File: src/rtl/sar_logic.sv
// sar_logic: successive-approximation control for the SAR-ADC model.
// Drives the DAC trial code MSB first and publishes the result with a done pulse.
module sar_logic #(
    parameter int DAC_BITS      = 8,
    parameter int SAMPLE_CYCLES = 1
) (
    input  logic                clk,
    input  logic                rst,
    input  logic                start,
    input  logic                comp_in,
    output logic                sample,
    output logic                busy,
    output logic [DAC_BITS-1:0] dac_code,
    output logic [DAC_BITS-1:0] data_out,
    output logic                done
);

    localparam int CW = (SAMPLE_CYCLES > 1) ? $clog2(SAMPLE_CYCLES) : 1;
    localparam int IW = $clog2(DAC_BITS);

    localparam logic [CW-1:0]       CNT_LAST = CW'(SAMPLE_CYCLES - 1);
    localparam logic [IW-1:0]       IDX_MSB  = IW'(DAC_BITS - 1);
    localparam logic [DAC_BITS-1:0] MID_CODE = {1'b1, {(DAC_BITS-1){1'b0}}};

    typedef enum logic [1:0] {
        S_IDLE,
        S_SAMPLE,
        S_CONVERT,
        S_DONE
    } state_t;

    state_t        state;
    logic [CW-1:0] cnt;
    logic [IW-1:0] idx;

    // Conversion sequencer; every output is a register updated here.
    always_ff @(posedge clk or posedge rst) begin
        if (rst) begin
            state    <= S_IDLE;
            sample   <= 1'b0;
            busy     <= 1'b0;
            done     <= 1'b0;
            dac_code <= '0;
            data_out <= '0;
            cnt      <= '0;
            idx      <= '0;
        end else begin
            done <= 1'b0;
            unique case (state)
                S_IDLE: begin
                    dac_code <= '0;
                    if (start) begin
                        state  <= S_SAMPLE;
                        sample <= 1'b1;
                        busy   <= 1'b1;
                        cnt    <= '0;
                    end
                end
                S_SAMPLE: begin
                    dac_code <= '0;
                    cnt      <= cnt + 1'b1;
                    if (cnt == CNT_LAST) begin
                        state    <= S_CONVERT;
                        sample   <= 1'b0;
                        idx      <= IDX_MSB;
                        dac_code <= MID_CODE;
                    end
                end
                S_CONVERT: begin
                    dac_code[idx] <= comp_in;
                    if (idx != '0) begin
                        dac_code[idx - 1'b1] <= 1'b1;
                        idx                  <= idx - 1'b1;
                    end else begin
                        state    <= S_DONE;
                        data_out <= {dac_code[DAC_BITS-1:1], comp_in};
                        done     <= 1'b1;
                        busy     <= 1'b0;
                    end
                end
                S_DONE: begin
                    dac_code <= '0;
                    if (start) begin
                        state  <= S_SAMPLE;
                        sample <= 1'b1;
                        busy   <= 1'b1;
                        cnt    <= '0;
                    end else begin
                        state <= S_IDLE;
                    end
                end
                default: state <= S_IDLE;
            endcase
        end
    end

endmodule
File: config.mk
export PLATFORM = asap7
export DESIGN_NAME = sar_logic
export DESIGN_NICKNAME = d
export VERILOG_FILES = /design/src/rtl/sar_logic.sv
export SDC_FILE = /design/constraint.sdc
export NUM_CORES = 1
export LEC_CHECK = 0
export BUFFER_PORTS_ARGS = -buffer_cell BUFx4_ASAP7_75t_R
export CORE_MARGIN = 2
export CORE_UTILIZATION = 45
export CORNER = WC
export CTS_CLUSTER_DIAMETER = 30
export DETAILED_ROUTE_END_ITERATION = 12
export PLACE_DENSITY = 0.76
export SYNTH_ARGS = -nofsm -noshare
export SYNTH_HDL_FRONTEND = slang
export SYNTH_SLANG_ARGS = --single-unit
export TNS_END_PERCENT = 1
File: constraint.sdc
# times in ps, capacitances in fF
create_clock -name clk -period 880 [get_ports clk]
set_input_delay 176 -clock clk [delete_from_list [all_inputs] [get_ports clk]]
set_output_delay 176 -clock clk [all_outputs]
set_load 2 [all_outputs]
Word-level counts from Yosys, hierarchy flattened

Cells that the tools add are included.

$add $sub $neg: 2
$lt $le $gt $ge: 4
Bitwise logic cells: 2
Muxes and demuxes: 25
Reduce and logical (&&, ||, !) cells: 14
Eq/ne operators: 8

Operators by type and width:

| operator                                                                             | count |
|---|---|
| 8-bit case mux with 3 select lines                                                   | 1 |
| 8-bit 2-to-1 mux                                                                     | 2 |
| 3-bit AND reduction                                                                  | 4 |
| 1-bit 2-to-1 mux                                                                     | 9 |
| 8-bit bitwise mux                                                                    | 1 |
| 3-bit by 4-bit less-than comparator with 1-bit output (second input constant)        | 2 |
| 2-bit inequality test (second input constant)                                        | 4 |
| 8-bit bitwise OR                                                                     | 1 |
| 2-bit case mux with 4 select lines                                                   | 1 |
| 1-bit demux with 3-bit select                                                        | 2 |
| 3-bit by 1-bit greater-or-equal comparator with 1-bit output (second input constant) | 2 |
| 2-bit 2-to-1 mux                                                                     | 3 |
| 3-bit 2-to-1 mux                                                                     | 2 |
| 1-bit case mux with 2 select lines                                                   | 3 |
| 3-bit case mux with 2 select lines                                                   | 1 |
| 2-bit nonzero test                                                                   | 3 |
| 2-bit == test (second input constant)                                                | 2 |
| 2-bit AND reduction                                                                  | 2 |
| 3-bit nonzero test                                                                   | 1 |
| 3-bit by 1-bit subtractor with 3-bit output (second input constant)                  | 1 |
| 2-bit by 1-bit == test with 1-bit output (second input constant)                     | 1 |
| 1-bit logical AND                                                                    | 2 |
| 2-bit zero test                                                                      | 1 |
| 2-bit by 1-bit inequality test with 1-bit output (second input constant)             | 1 |
| other kinds (3)                                                                      | 3 |

Output and inout bits: 19
Word-level logic and storage cells: 63
Bits in registers: 25

Depth between registers and ports, before layout

Gate-level depths: netlist (run 1).

Word-level depth: 8
Gate-level depth with buffers: 7

Worst setup path after synthesis (run 1)

Ideal clock, no wire load.

Path type: reg2reg
Start point: register idx[0]
End point: register data_out[3]
Stages on the path, launching flop included: 7
Data required time: 845.7 ps
Period minus slack after synthesis: 359.3 ps
Library setup time: 34.3 ps
Arrival: 325.0 ps
Path slack: 520.7 ps
Cell sequence: DFFASRHQNx1 INVx2 OR4x1 BUFx6f BUFx12f NAND2x1 OA21x2

Cells in the longest elaborated chain, start to end: 3

Ends and longest elaborated chain:

| what                          | RTL line | source |
|---|---|---|
| from (decl)                   | 34       | `logic [IW-1:0] idx;` |
| from (signal assigned)        | 73       | `idx <= idx - 1'b1;` |
| 3-bit nonzero test            | 71       | `if (idx != '0) begin` |
| 1-bit inverter (no line)      | n/a      |  |
| 2-bit AND reduction (no line) | n/a      |  |
| to (signal assigned)          | 76       | `data_out <= {dac_code[DAC_BITS-1:1], comp_in};` |
| to (decl)                     | 14       | `output logic [DAC_BITS-1:0] data_out,` |

Every way passes these cells.
A chain may end at the register's enable or synchronous reset.

Worst setup path after layout (run 1)

Start point: register idx[1]
End point: register data_out[1]

Same word-level chain as after synthesis.

==> results_dict.tcl, run 1 <==
set metrics [dict create \
    wl_per_cell_microns 1.505 \
    final_cells 220 \
    first_pass_iters 4 \
    ir_drop_mv 1.311 \
    fin_nets 179 \
    timing.rr.start "idx[1]" \
    setup_tns_ps 0 \
    setup_viol 0 \
    cp_slowest_cell "DFFASRHQNx1" \
    critical_path_arrival_ps 490 \
    endpoint_kind "register" \
    fin_crit_ps 441.7 \
    min_from "busy" \
    drtIter0Drc 48 \
    yosysTopAreaCellShare 0.5086 \
    dieArea_sq_um 108.9 \
    slew-limit-headroom 0.2969 \
    port_buffers 22 \
    yosysMostFrequentCell "INVx1" \
    clk_path_buf_depth 2 \
    die_h_microns 10.43 \
    route.detailed.drc 0 \
    slew_viol_final 0 \
    cp_cell_sequence "NAND2x2 > OR4x1 > NAND2x1 > OA21x2" \
    clkTransAtPathRegs_ps 62 \
    ctsHoldBuffers 0 \
    p_leak_nw 247.6 \
    grt_pass1_vias 1148 \
    synth_area_sq_um 18.63 \
    cts_htree_levels 1 \
    drive_above_1_share 0.3218 \
    synthArstFlopShare 1.000 \
    std_cell_rows 23 \
    ys.warnings.count 1 \
    cts_root_buf "BUFx2" \
    ant_nets 0 \
    fp.coreArea_sq_um 39.57 \
    finalHoldViolations 0 \
    power_density_mw_per_mm2 4514 \
    tightestPinTransition_ps 225.0 \
    critPathLaunchType "register" \
    diodes 0 \
    startpoint "idx[1]" \
    grt_pass1_wl_microns 542 \
    place_inst 216 \
    finalWirelength_microns 331 \
    maxCapViolations 0 \
    rsz0062_at_grt "false" \
    vias 1243 \
    track_usage 0.03785 \
    cts_setup_buffers 0 \
    syn_inst 133 \
    wl_m4_microns 25 \
    worst_ep_required_time_ps 929 \
    yosys.area.top_type "DFFASRHQNx1" \
    gr-total-overflow 0 \
    critical_path_class "register to register" \
    start_util 0.4709 \
    grt_max_degree 26 \
    die_w_microns 10.43 \
    numCtsBuffers 3 \
    cts_tree "built" \
    vias_per_cell 5.650 \
    synth_flop_cell "DFFASRHQNx1" \
    critPathTopFamily "simple AND/OR/NAND/NOR gates" \
    critical_path.max_fanout 17 \
    synth_area_per_cell_sq_um 0.1401 \
    dpl.hpwl_microns 255.1 \
    area.growth.synth_to_final_pct 21.13 \
    synthTopCellsByCount "INVx1, DFFASRHQNx1, NAND2x1, OA21x2, AO21x1" \
    cts_resized 0 \
    synth.distinct_cells 23 \
    clock_latency_ps 74 \
    fmax_mhz 2264 \
    synth_area_leaders "DFFASRHQNx1, NAND2x1, OA21x2" \
    yosys_register_bits 25 \
    clock_sinks 25 \
    wl_m2_microns 126 \
    ios 23 \
    period_share 0.5019 \
    cpPeakStageDelay_ps 161 \
    hold_path.class "register to register" \
    cp.buffers_inverters 0 \
    fin_skew_ps 7.223 \
    ys_seq_area_frac 0.5086 \
    outcome "completed" \
    routabilityCongestion 0.4819 \
    wl_m3_microns 166 \
]
==> placed cells by master (no fill, tap or decap) <==
cell type and n:
AND4x1 1, OA21x2 12, NOR2x1 2, INVx1 26, INVx2 2, NAND2x1 15, DFFASRHQNx1 25, OA211x2 6
TIEHIx1 25, BUFx4 22, AND3x1 1, BUFx2 5, AOI21x1 5, AO21x1 11, OR3x1 5, OR2x2 3
OA22x2 2, OAI21x1 1, NAND2x2 1, AND4x2 1, OR4x1 1, AND2x2 2
==> worst reg2reg max path, stage delays in order, from the launching register on <==
cell	delay, ps
DFFASRHQNx1	161
NAND2x2	34
OR4x1	139
NAND2x1	44
OA21x2	38
==> sequential cells by signal, indices dropped and copies added (netlist names) <==
name      cells
done          1
dac_code      8
idx           3
data_out      8
state         2
busy          1
sample        1
cnt           1
==> final timing paths <==
path                               endpoint  slack (ps)  cells past startpoint
worst max-delay path            data_out[1]         438                      4
worst min-delay path                   busy          84                      1
worst max register to register  data_out[1]         438                      4
worst min register to register         busy          84                      1
max in group asynchronous       dac_code[3]         670                      3
min in group asynchronous       data_out[1]         167                      3
==> power breakdown <==
group / internal [mW] / total [mW] / switching (mW)
Sequential: 0.0322 / 0.0415 / 0.00928
Combinational: 0.0260 / 0.0492 / 0.0230
Clock: 0.00362 / 0.0112 / 0.00758
==> cells by family (layout without fill, tap and decap cells) <==
| group | count (synthesis) | after routing | synth area share |
|---|---|---|---|
| flops | 25 | 25 | 0.5086 |
| simple gates | 32 | 32 | 0.1565 |
| compound gates | 37 | 37 | 0.2081 |
| buf+inv | 38 | 55 | 0.1244 |
| other cells | 1 | 25 | 0.002347 |
==> layout make-up <==
class,count,area [sq um]
Multi-Input combinational cell,69,6.794
Timing Repair Buffer,23,2.318
Clock buffer,4,0.2916
Tap cell,46,1.341
Sequential cell,25,9.477
Inverter,28,1.254
Fill cell,213,17.00
Tie cell,25,1.094
==> per-layer routing <==
metal	GRT usage	part of all wire	up-vias
M5	0.01472	0.036	0
M6	0	0	0
M4	0.01064	0.076	16
M1	-	-	473
M7	0	0	-
M2	0.07914	0.38	669
M3	0.07876	0.50	85
==> stage by stage <==
step | util | setup WS (ps) | area (sq um) | power (mW) | hold slack, ps
5_1_grt | 0.5704 | 424.2 | 22.57 | 0.1061 | 86.61
4_1_cts | 0.5704 | 437.7 | 22.57 | 0.1027 | 84.10
3_3_place_gp | 0.5630 | 458.3 | 22.28 | 0.09074 | 84.89
6_report | 0.5704 | 438.3 | 22.57 | 0.1019 | 83.97
2_1_floorplan | - | 520.7 | 19.68 | 0.08067 | 80.66
3_5_place_dp | 0.5630 | 445.1 | 22.28 | 0.09169 | 86.11
No activity file was read; power rests on OpenSTA's default activity.
==> inputs of run 2 (changes only) <==
--- a/config.mk
+++ b/config.mk
@@ -5,13 +5,14 @@
 export SDC_FILE = /design/constraint.sdc
 export NUM_CORES = 1
 export LEC_CHECK = 0
+export ABC_AREA = 1
 export BUFFER_PORTS_ARGS = -buffer_cell BUFx4_ASAP7_75t_R
 export CORE_MARGIN = 2
 export CORE_UTILIZATION = 45
 export CORNER = WC
 export CTS_CLUSTER_DIAMETER = 30
 export DETAILED_ROUTE_END_ITERATION = 12
-export PLACE_DENSITY = 0.76
+export PLACE_DENSITY = 0.78
 export SYNTH_ARGS = -nofsm -noshare
 export SYNTH_HDL_FRONTEND = slang
 export SYNTH_SLANG_ARGS = --single-unit
==> constraint.sdc (replaced) <==
# times in ps, capacitances in fF
create_clock -name clk -period 370 [get_ports clk]
set_input_delay 74 -clock clk [delete_from_list [all_inputs] [get_ports clk]]
set_output_delay 74 -clock clk [all_outputs]
set_load 2 [all_outputs]
==> run 2 against run 1 <==
Net effect:
- critical path depth rose by 1
- maximum frequency rose by 24%
- critical endpoint is now data_out[5]
- setup slack got worse by 430 ps
- global-route usage rose by 0.33 points
- combinational power rose to 3.3 times the previous value
- synthesized area rose by 8.9%
- clock-buffer cell count did not move
- largest cell class unchanged
- critical path type unchanged
- register-to-register slack got worse by 430 ps
- first-iteration DRC count fell by 21%
- largest power group unchanged
- synthesized cell count rose by 5.3%
- non-clock buffer count rose by 7
- routed wire length rose by 9.1%
==> results_dict.tcl, run 2 <==
set metrics [dict create \
    outcome "completed" \
    area.growth.synth_to_final_pct 26.30 \
    clkTransAtPathRegs_ps 65 \
    fp.coreArea_sq_um 43.04 \
    rsz0062_at_grt "false" \
    placed_area_sq_um 25.09 \
    timing.rr.start "state[1]" \
    synth_area_per_cell_sq_um 0.1450 \
    cts_setup_buffers 0 \
    min_from "comp_in" \
    critical_path_class "register to register" \
    synthArstFlopShare 1.000 \
    critPathLaunchType "register" \
    cpPeakStageDelay_ps 123 \
    clock_sinks 25 \
    tightestPinTransition_ps 161.9 \
    crit_top_cell "OAI21x1" \
    finalHoldViolations 0 \
    std_cell_rows 24 \
    setup_tns_ps 0 \
    syn_inst 140 \
    cts_htree_levels 1 \
    fmax_mhz 2803 \
    finalWirelength_microns 361 \
    grt_pass1_wl_microns 602 \
    gr-total-overflow 0 \
    use_m3 0.08540 \
    wl_per_cell_microns 1.492 \
    grt_busiest_layer "M2" \
    period_share 0.9644 \
    dpl.hpwl_microns 294.9 \
    ant_nets 0 \
    final_cell_area_sq_um 25.63 \
    grt_max_degree 26 \
    ir_drop_mv 2.426 \
    fin_nets 199 \
    die_h_microns 10.72 \
    vias 1349 \
    yosysMostFrequentCell "INVx1" \
    yosys.area.top_type "DFFASRHQNx1" \
    synth_flop_cell "DFFASRHQNx1" \
    mostFrequentLayoutCells "INVx1, DFFASRHQNx1, TIEHIx1, OAI21x1, BUFx4" \
    p_leak_nw 265.9 \
    critical_path_arrival_ps 401 \
    clk_path_buf_depth 2 \
    startpoint "state[1]" \
    start_util 0.4715 \
    seqCellArea_sq_um 9.477 \
    track_usage 0.04114 \
    port_buffers 22 \
    sw_frac_of_total 0.4624 \
    dieArea_sq_um 114.8 \
    cp_cell_sequence "INVx2 > NAND2x2 > BUFx3 > OAI21x1 > OAI21x1" \
    synth-simple-area-share 0.1566 \
    p_sw_mw 0.1325 \
    synth_fa_ha_area_frac 0 \
    critical_path.max_fanout 11 \
    synth_compound_area_frac 0.2644 \
    yosys_register_bits 25 \
    gr-usage-m2 0.08734 \
    vias_per_cell 5.574 \
    cts_tree "built" \
    multi_input_area_sq_um 8.821 \
    routabilityCongestion 0.4995 \
    critPathTopFamily "flip-flops" \
    diodes 0 \
    yosysTopAreaCellShare 0.4670 \
    cp.buffers_inverters 2 \
    setup_viol 0 \
    fill_cells 226 \
    ios 23 \
    p_seq_frac 0.323 \
    ys.warnings.count 1 \
    route.detailed.drc 0 \
    combPwrFrac 0.559 \
    slew-limit-headroom 0.4942 \
    synthTopCellsByCount "INVx1, DFFASRHQNx1, OAI21x1, AOI21x1, NOR2x1" \
    ys_seq_area_frac 0.4670 \
    worst_ep_required_time_ps 414 \
    grt_pass1_vias 1252 \
    endpoint_kind "register" \
    cp_slowest_cell "DFFASRHQNx1" \
    synth_comb_area_leader "compound AO/OA/AOI/OAI gates" \
    hold_path.class "input pin to register" \
    maxCapViolations 0 \
    fin_crit_ps 356.8 \
    slew_viol_final 0 \
    die_w_microns 10.72 \
    drive_above_1_share 0.2526 \
    synth_area_leaders "DFFASRHQNx1, OAI21x1, AOI21x1" \
    synth-xor-area-share 0.007902 \
    clkPwrFrac 0.118 \
    final_common_cell "INVx1" \
    first_pass_iters 2 \
    use_m4 0.008954 \
    cts_root_buf "BUFx2" \
    synth.distinct_cells 27 \
    synth_area_sq_um 20.30 \
    clock_latency_ps 74 \
    power_density_mw_per_mm2 11180 \
    fin_skew_ps 8.494 \
    drtIter0Drc 38 \
    power.internal_mw 0.1538 \
    numCtsBuffers 3 \
    reg_top3 "dac_code (8), data_out (8), idx (3)" \
]
-- run 2: metrics by stage --
stage                     power, mW  hold WS (ps)  instances    util  worst slack, ps
final                        0.2865         33.41        242  0.5955            13.18
after CTS                    0.2866         32.51        242  0.5928            13.87
after floorplan              0.2218         79.11        164       -            36.09
after global placement       0.2499         82.75        238  0.5830            33.92
after detailed placement     0.2535         82.18        238  0.5830            19.63
after global routing         0.2994         29.50        242  0.5955           0.6695
-- run 2: cells by family after synthesis --
logic type,after synthesis
other,1
AOI/OAI and AO/OA,45
xor gates and xnor gates,1
and+or+nand+nor,31
buffers and inverters,37
DFF,25
-- run 2: layout make-up --
type	count	share of cell area
Sequential cell	25	0.3697
Multi-Input combinational cell	77	0.3441
Timing Repair Buffer	30	0.1109
Inverter	33	0.06143
Tap cell	48	0.05461
Tie cell	25	0.04266
Clock buffer	4	0.01650
-- run 2: final timing paths --
| kind | endpoint | slack (ps) | cells past startpoint |
|---|---|---|---|
| max in group asynchronous | dac_code[0] | 260 | 3 |
| worst max-delay path | data_out[5] | 13 | 5 |
| min in group asynchronous | data_out[2] | 63 | 3 |
| worst max register to register | data_out[5] | 13 | 5 |
| worst min register to register | data_out[7] | 79 | 1 |
| worst min-delay path | dac_code[1] | 33 | 3 |
-- run 2: worst reg2reg max path, delay by kind of cell (launching register included) --
family	cells	stage delay, ps
and+or+nand+nor	1	63
AOI/OAI and AO/OA	2	40
DFF	1	123
buffers and inverters	2	101
-- run 2: what timing repair did --
item | in CTS | in global routing
setup endpoints to repair | 0 | 1
hold buffers | 0 | 0
gates resized for setup | 0 | 2
-- run 2: layer usage --
layer | part of all wire | vias to the layer above | wire [microns]
M1 | - | 525 | -
M2 | 0.37 | 757 | 132
M3 | 0.53 | 49 | 193
M4 | 0.058 | 18 | 21
M5 | 0.039 | 0 | 14
M6 | 0 | 0 | 0
M7 | 0 | - | 0
-- run 2: power groups by stage --
| stage | clock [mW] | sequential, mW | combinational [mW] |
|---|---|---|---|
| detailed placement | 0 | 0.0936 | 0.160 |
| global route | 0.0362 | 0.0941 | 0.169 |
| floorplan | 0 | 0.0905 | 0.131 |
| CTS | 0.0344 | 0.0920 | 0.160 |
| global placement | 0 | 0.0929 | 0.157 |
| finish | 0.0337 | 0.0927 | 0.160 |
==> inputs of run 3 (changes only) <==
--- a/config.mk
+++ b/config.mk
@@ -5,14 +5,13 @@
 export SDC_FILE = /design/constraint.sdc
 export NUM_CORES = 1
 export LEC_CHECK = 0
-export ABC_AREA = 1
 export BUFFER_PORTS_ARGS = -buffer_cell BUFx4_ASAP7_75t_R
 export CORE_MARGIN = 2
 export CORE_UTILIZATION = 45
 export CORNER = WC
 export CTS_CLUSTER_DIAMETER = 30
 export DETAILED_ROUTE_END_ITERATION = 12
-export PLACE_DENSITY = 0.78
+export PLACE_DENSITY = 0.79
 export SYNTH_ARGS = -nofsm -noshare
 export SYNTH_HDL_FRONTEND = slang
 export SYNTH_SLANG_ARGS = --single-unit
==> run 3 against run 2 <==
Net effect:
- global-route usage shrank 0.18 points
- routed wire length fell by 6.9%
- final area decreased by 9.4%
- clock power is essentially flat
- cell count is 6.6% lower
- non-clock buffer count fell by 1
- combinational power shrank 18%
- hold slack improved by 2.4 ps
- first-iteration DRC count down 11%
- setup slack improved by 3.2 ps
- via count fell by 7.8%
- critical path type unchanged
- largest power group unchanged
- highest routed layer unchanged
==> results_dict.tcl, run 3 (same netlist as run 1, synthesis figures left out) <==
set metrics [dict create \
    setup_viol 0 \
    dieArea_sq_um 108.9 \
    fin_crit_ps 353.7 \
    gr-total-overflow 0 \
    fp.coreArea_sq_um 39.57 \
    worst_ep_required_time_ps 420 \
    area.growth.synth_to_final_pct 24.65 \
    fin_nets 185 \
    outcome "completed" \
    place_inst 222 \
    wl_per_cell_microns 1.487 \
    final_cells 226 \
    clock_sinks 25 \
    finalWirelength_microns 336 \
    fill_cells 220 \
    die_w_microns 10.43 \
    cts_htree_levels 1 \
    tightestPinTransition_ps 150.1 \
    cp_cell_sequence "INVx1 > AND2x2 > AND4x1 > OR3x1" \
    hold_path.class "input pin to asynchronous set/reset pin" \
    ant_nets 0 \
    track_usage 0.03931 \
    ios 23 \
    vias_per_cell 5.504 \
    slew_viol_final 0 \
    clock_latency_ps 74 \
    cts_root_buf "BUFx2" \
    period_share 0.9558 \
    die_h_microns 10.43 \
    finalHoldViolations 0 \
    vias 1244 \
    final_cell_area_sq_um 23.23 \
    drtIter0Drc 34 \
    clk_path_buf_depth 2 \
    ir_drop_mv 3.833 \
    cts_resized 0 \
    p_leak_nw 262.3 \
    clkTransAtPathRegs_ps 64 \
    critPathLaunchType "register" \
    fmax_mhz 2828 \
    std_cell_rows 23 \
    final_util 0.5870 \
    cts_tree "built" \
    drive_above_1_share 0.3444 \
    seqCellArea_sq_um 9.477 \
    cp.buffers_inverters 1 \
    final_common_cell "INVx1" \
    diodes 0 \
    start_util 0.4709 \
    critPathTopFamily "simple AND/OR/NAND/NOR gates" \
    cp_slowest_cell "DFFASRHQNx1" \
    route.detailed.drc 0 \
    critical_path_arrival_ps 403 \
    routabilityCongestion 0.4929 \
    cts_setup_buffers 0 \
    multi_input_area_sq_um 6.794 \
    critical_path_class "register to register" \
    first_pass_iters 2 \
    setup_tns_ps 0 \
    cpPeakStageDelay_ps 139 \
    port_buffers 22 \
    ctsHoldBuffers 0 \
    numCtsBuffers 3 \
    slew-limit-headroom 0.5310 \
    maxCapViolations 0 \
    rsz0062_at_grt "false" \
    grt_pass1_vias 1173 \
    whs_ps 35.81 \
    placed_area_sq_um 22.80 \
    grt_max_degree 18 \
    fin_skew_ps 7.311 \
    critical_path.max_fanout 11 \
    grt_pass1_wl_microns 560 \
    endpoint_kind "register" \
    power_density_mw_per_mm2 10990 \
    dpl.hpwl_microns 274.6 \
    mostFrequentLayoutCells "INVx1, DFFASRHQNx1, TIEHIx1, BUFx4, NAND2x1" \
    reg_top3 "dac_code (8), data_out (8), idx (3)" \
]
-- run 3: cell types whose count changed in the layout (fill, tap and decap cells not counted), moves of 6 or more --
cell and delta:
AOI21x1 -6, OA21x2 +10, AO21x1 +7, NAND2x1 +9
OAI21x1 -22, OA211x2 +6
-- run 3: worst paths after layout --
check / end / cells after the start / slack [ps] / startpoint
worst max-delay path: idx[1] / 4 / 16 / state[1]
worst min-delay path: done / 2 / 36 / rst
worst max register to register: idx[1] / 4 / 16 / state[1]
worst min register to register: busy / 1 / 85 / busy
max in group asynchronous: dac_code[7] / 3 / 211 / rst
min in group clk: data_out[0] / 2 / 45 / comp_in
-- run 3: where the power goes --
group	leakage, nW	internal, mW	switching [mW]
Clock	7.07	0.0155	0.0186
Sequential	53.9	0.0765	0.0138
Combinational	201	0.0659	0.0649
-- run 3: per-stage QoR --
stage          total power, mW  setup slack, ps
5_1_grt                 0.2661            6.093
4_1_cts                 0.2569            16.71
6_report                0.2554            16.35
3_3_place_gp            0.2201            29.78
3_5_place_dp            0.2234            21.31
2_1_floorplan           0.1916            10.72
-- run 3: final cells by class --
class,instances,area share
Clock buffer,4,0.01820
Timing Repair Buffer,29,0.1224
Inverter,28,0.05399
Sequential cell,25,0.4080
Tap cell,46,0.05775
Tie cell,25,0.04708
Multi-Input combinational cell,69,0.2925
-- run 3: routing by layer --
layer / track usage / wire, microns / up-vias
M1: - / - / 485
M2: 0.08428 / 133 / 671
M3: 0.08240 / 171 / 70
M4: 0.009905 / 19 / 18
M5: 0.01321 / 11 / 0
M6: 0 / 0 / 0
M7: 0 / 0 / -
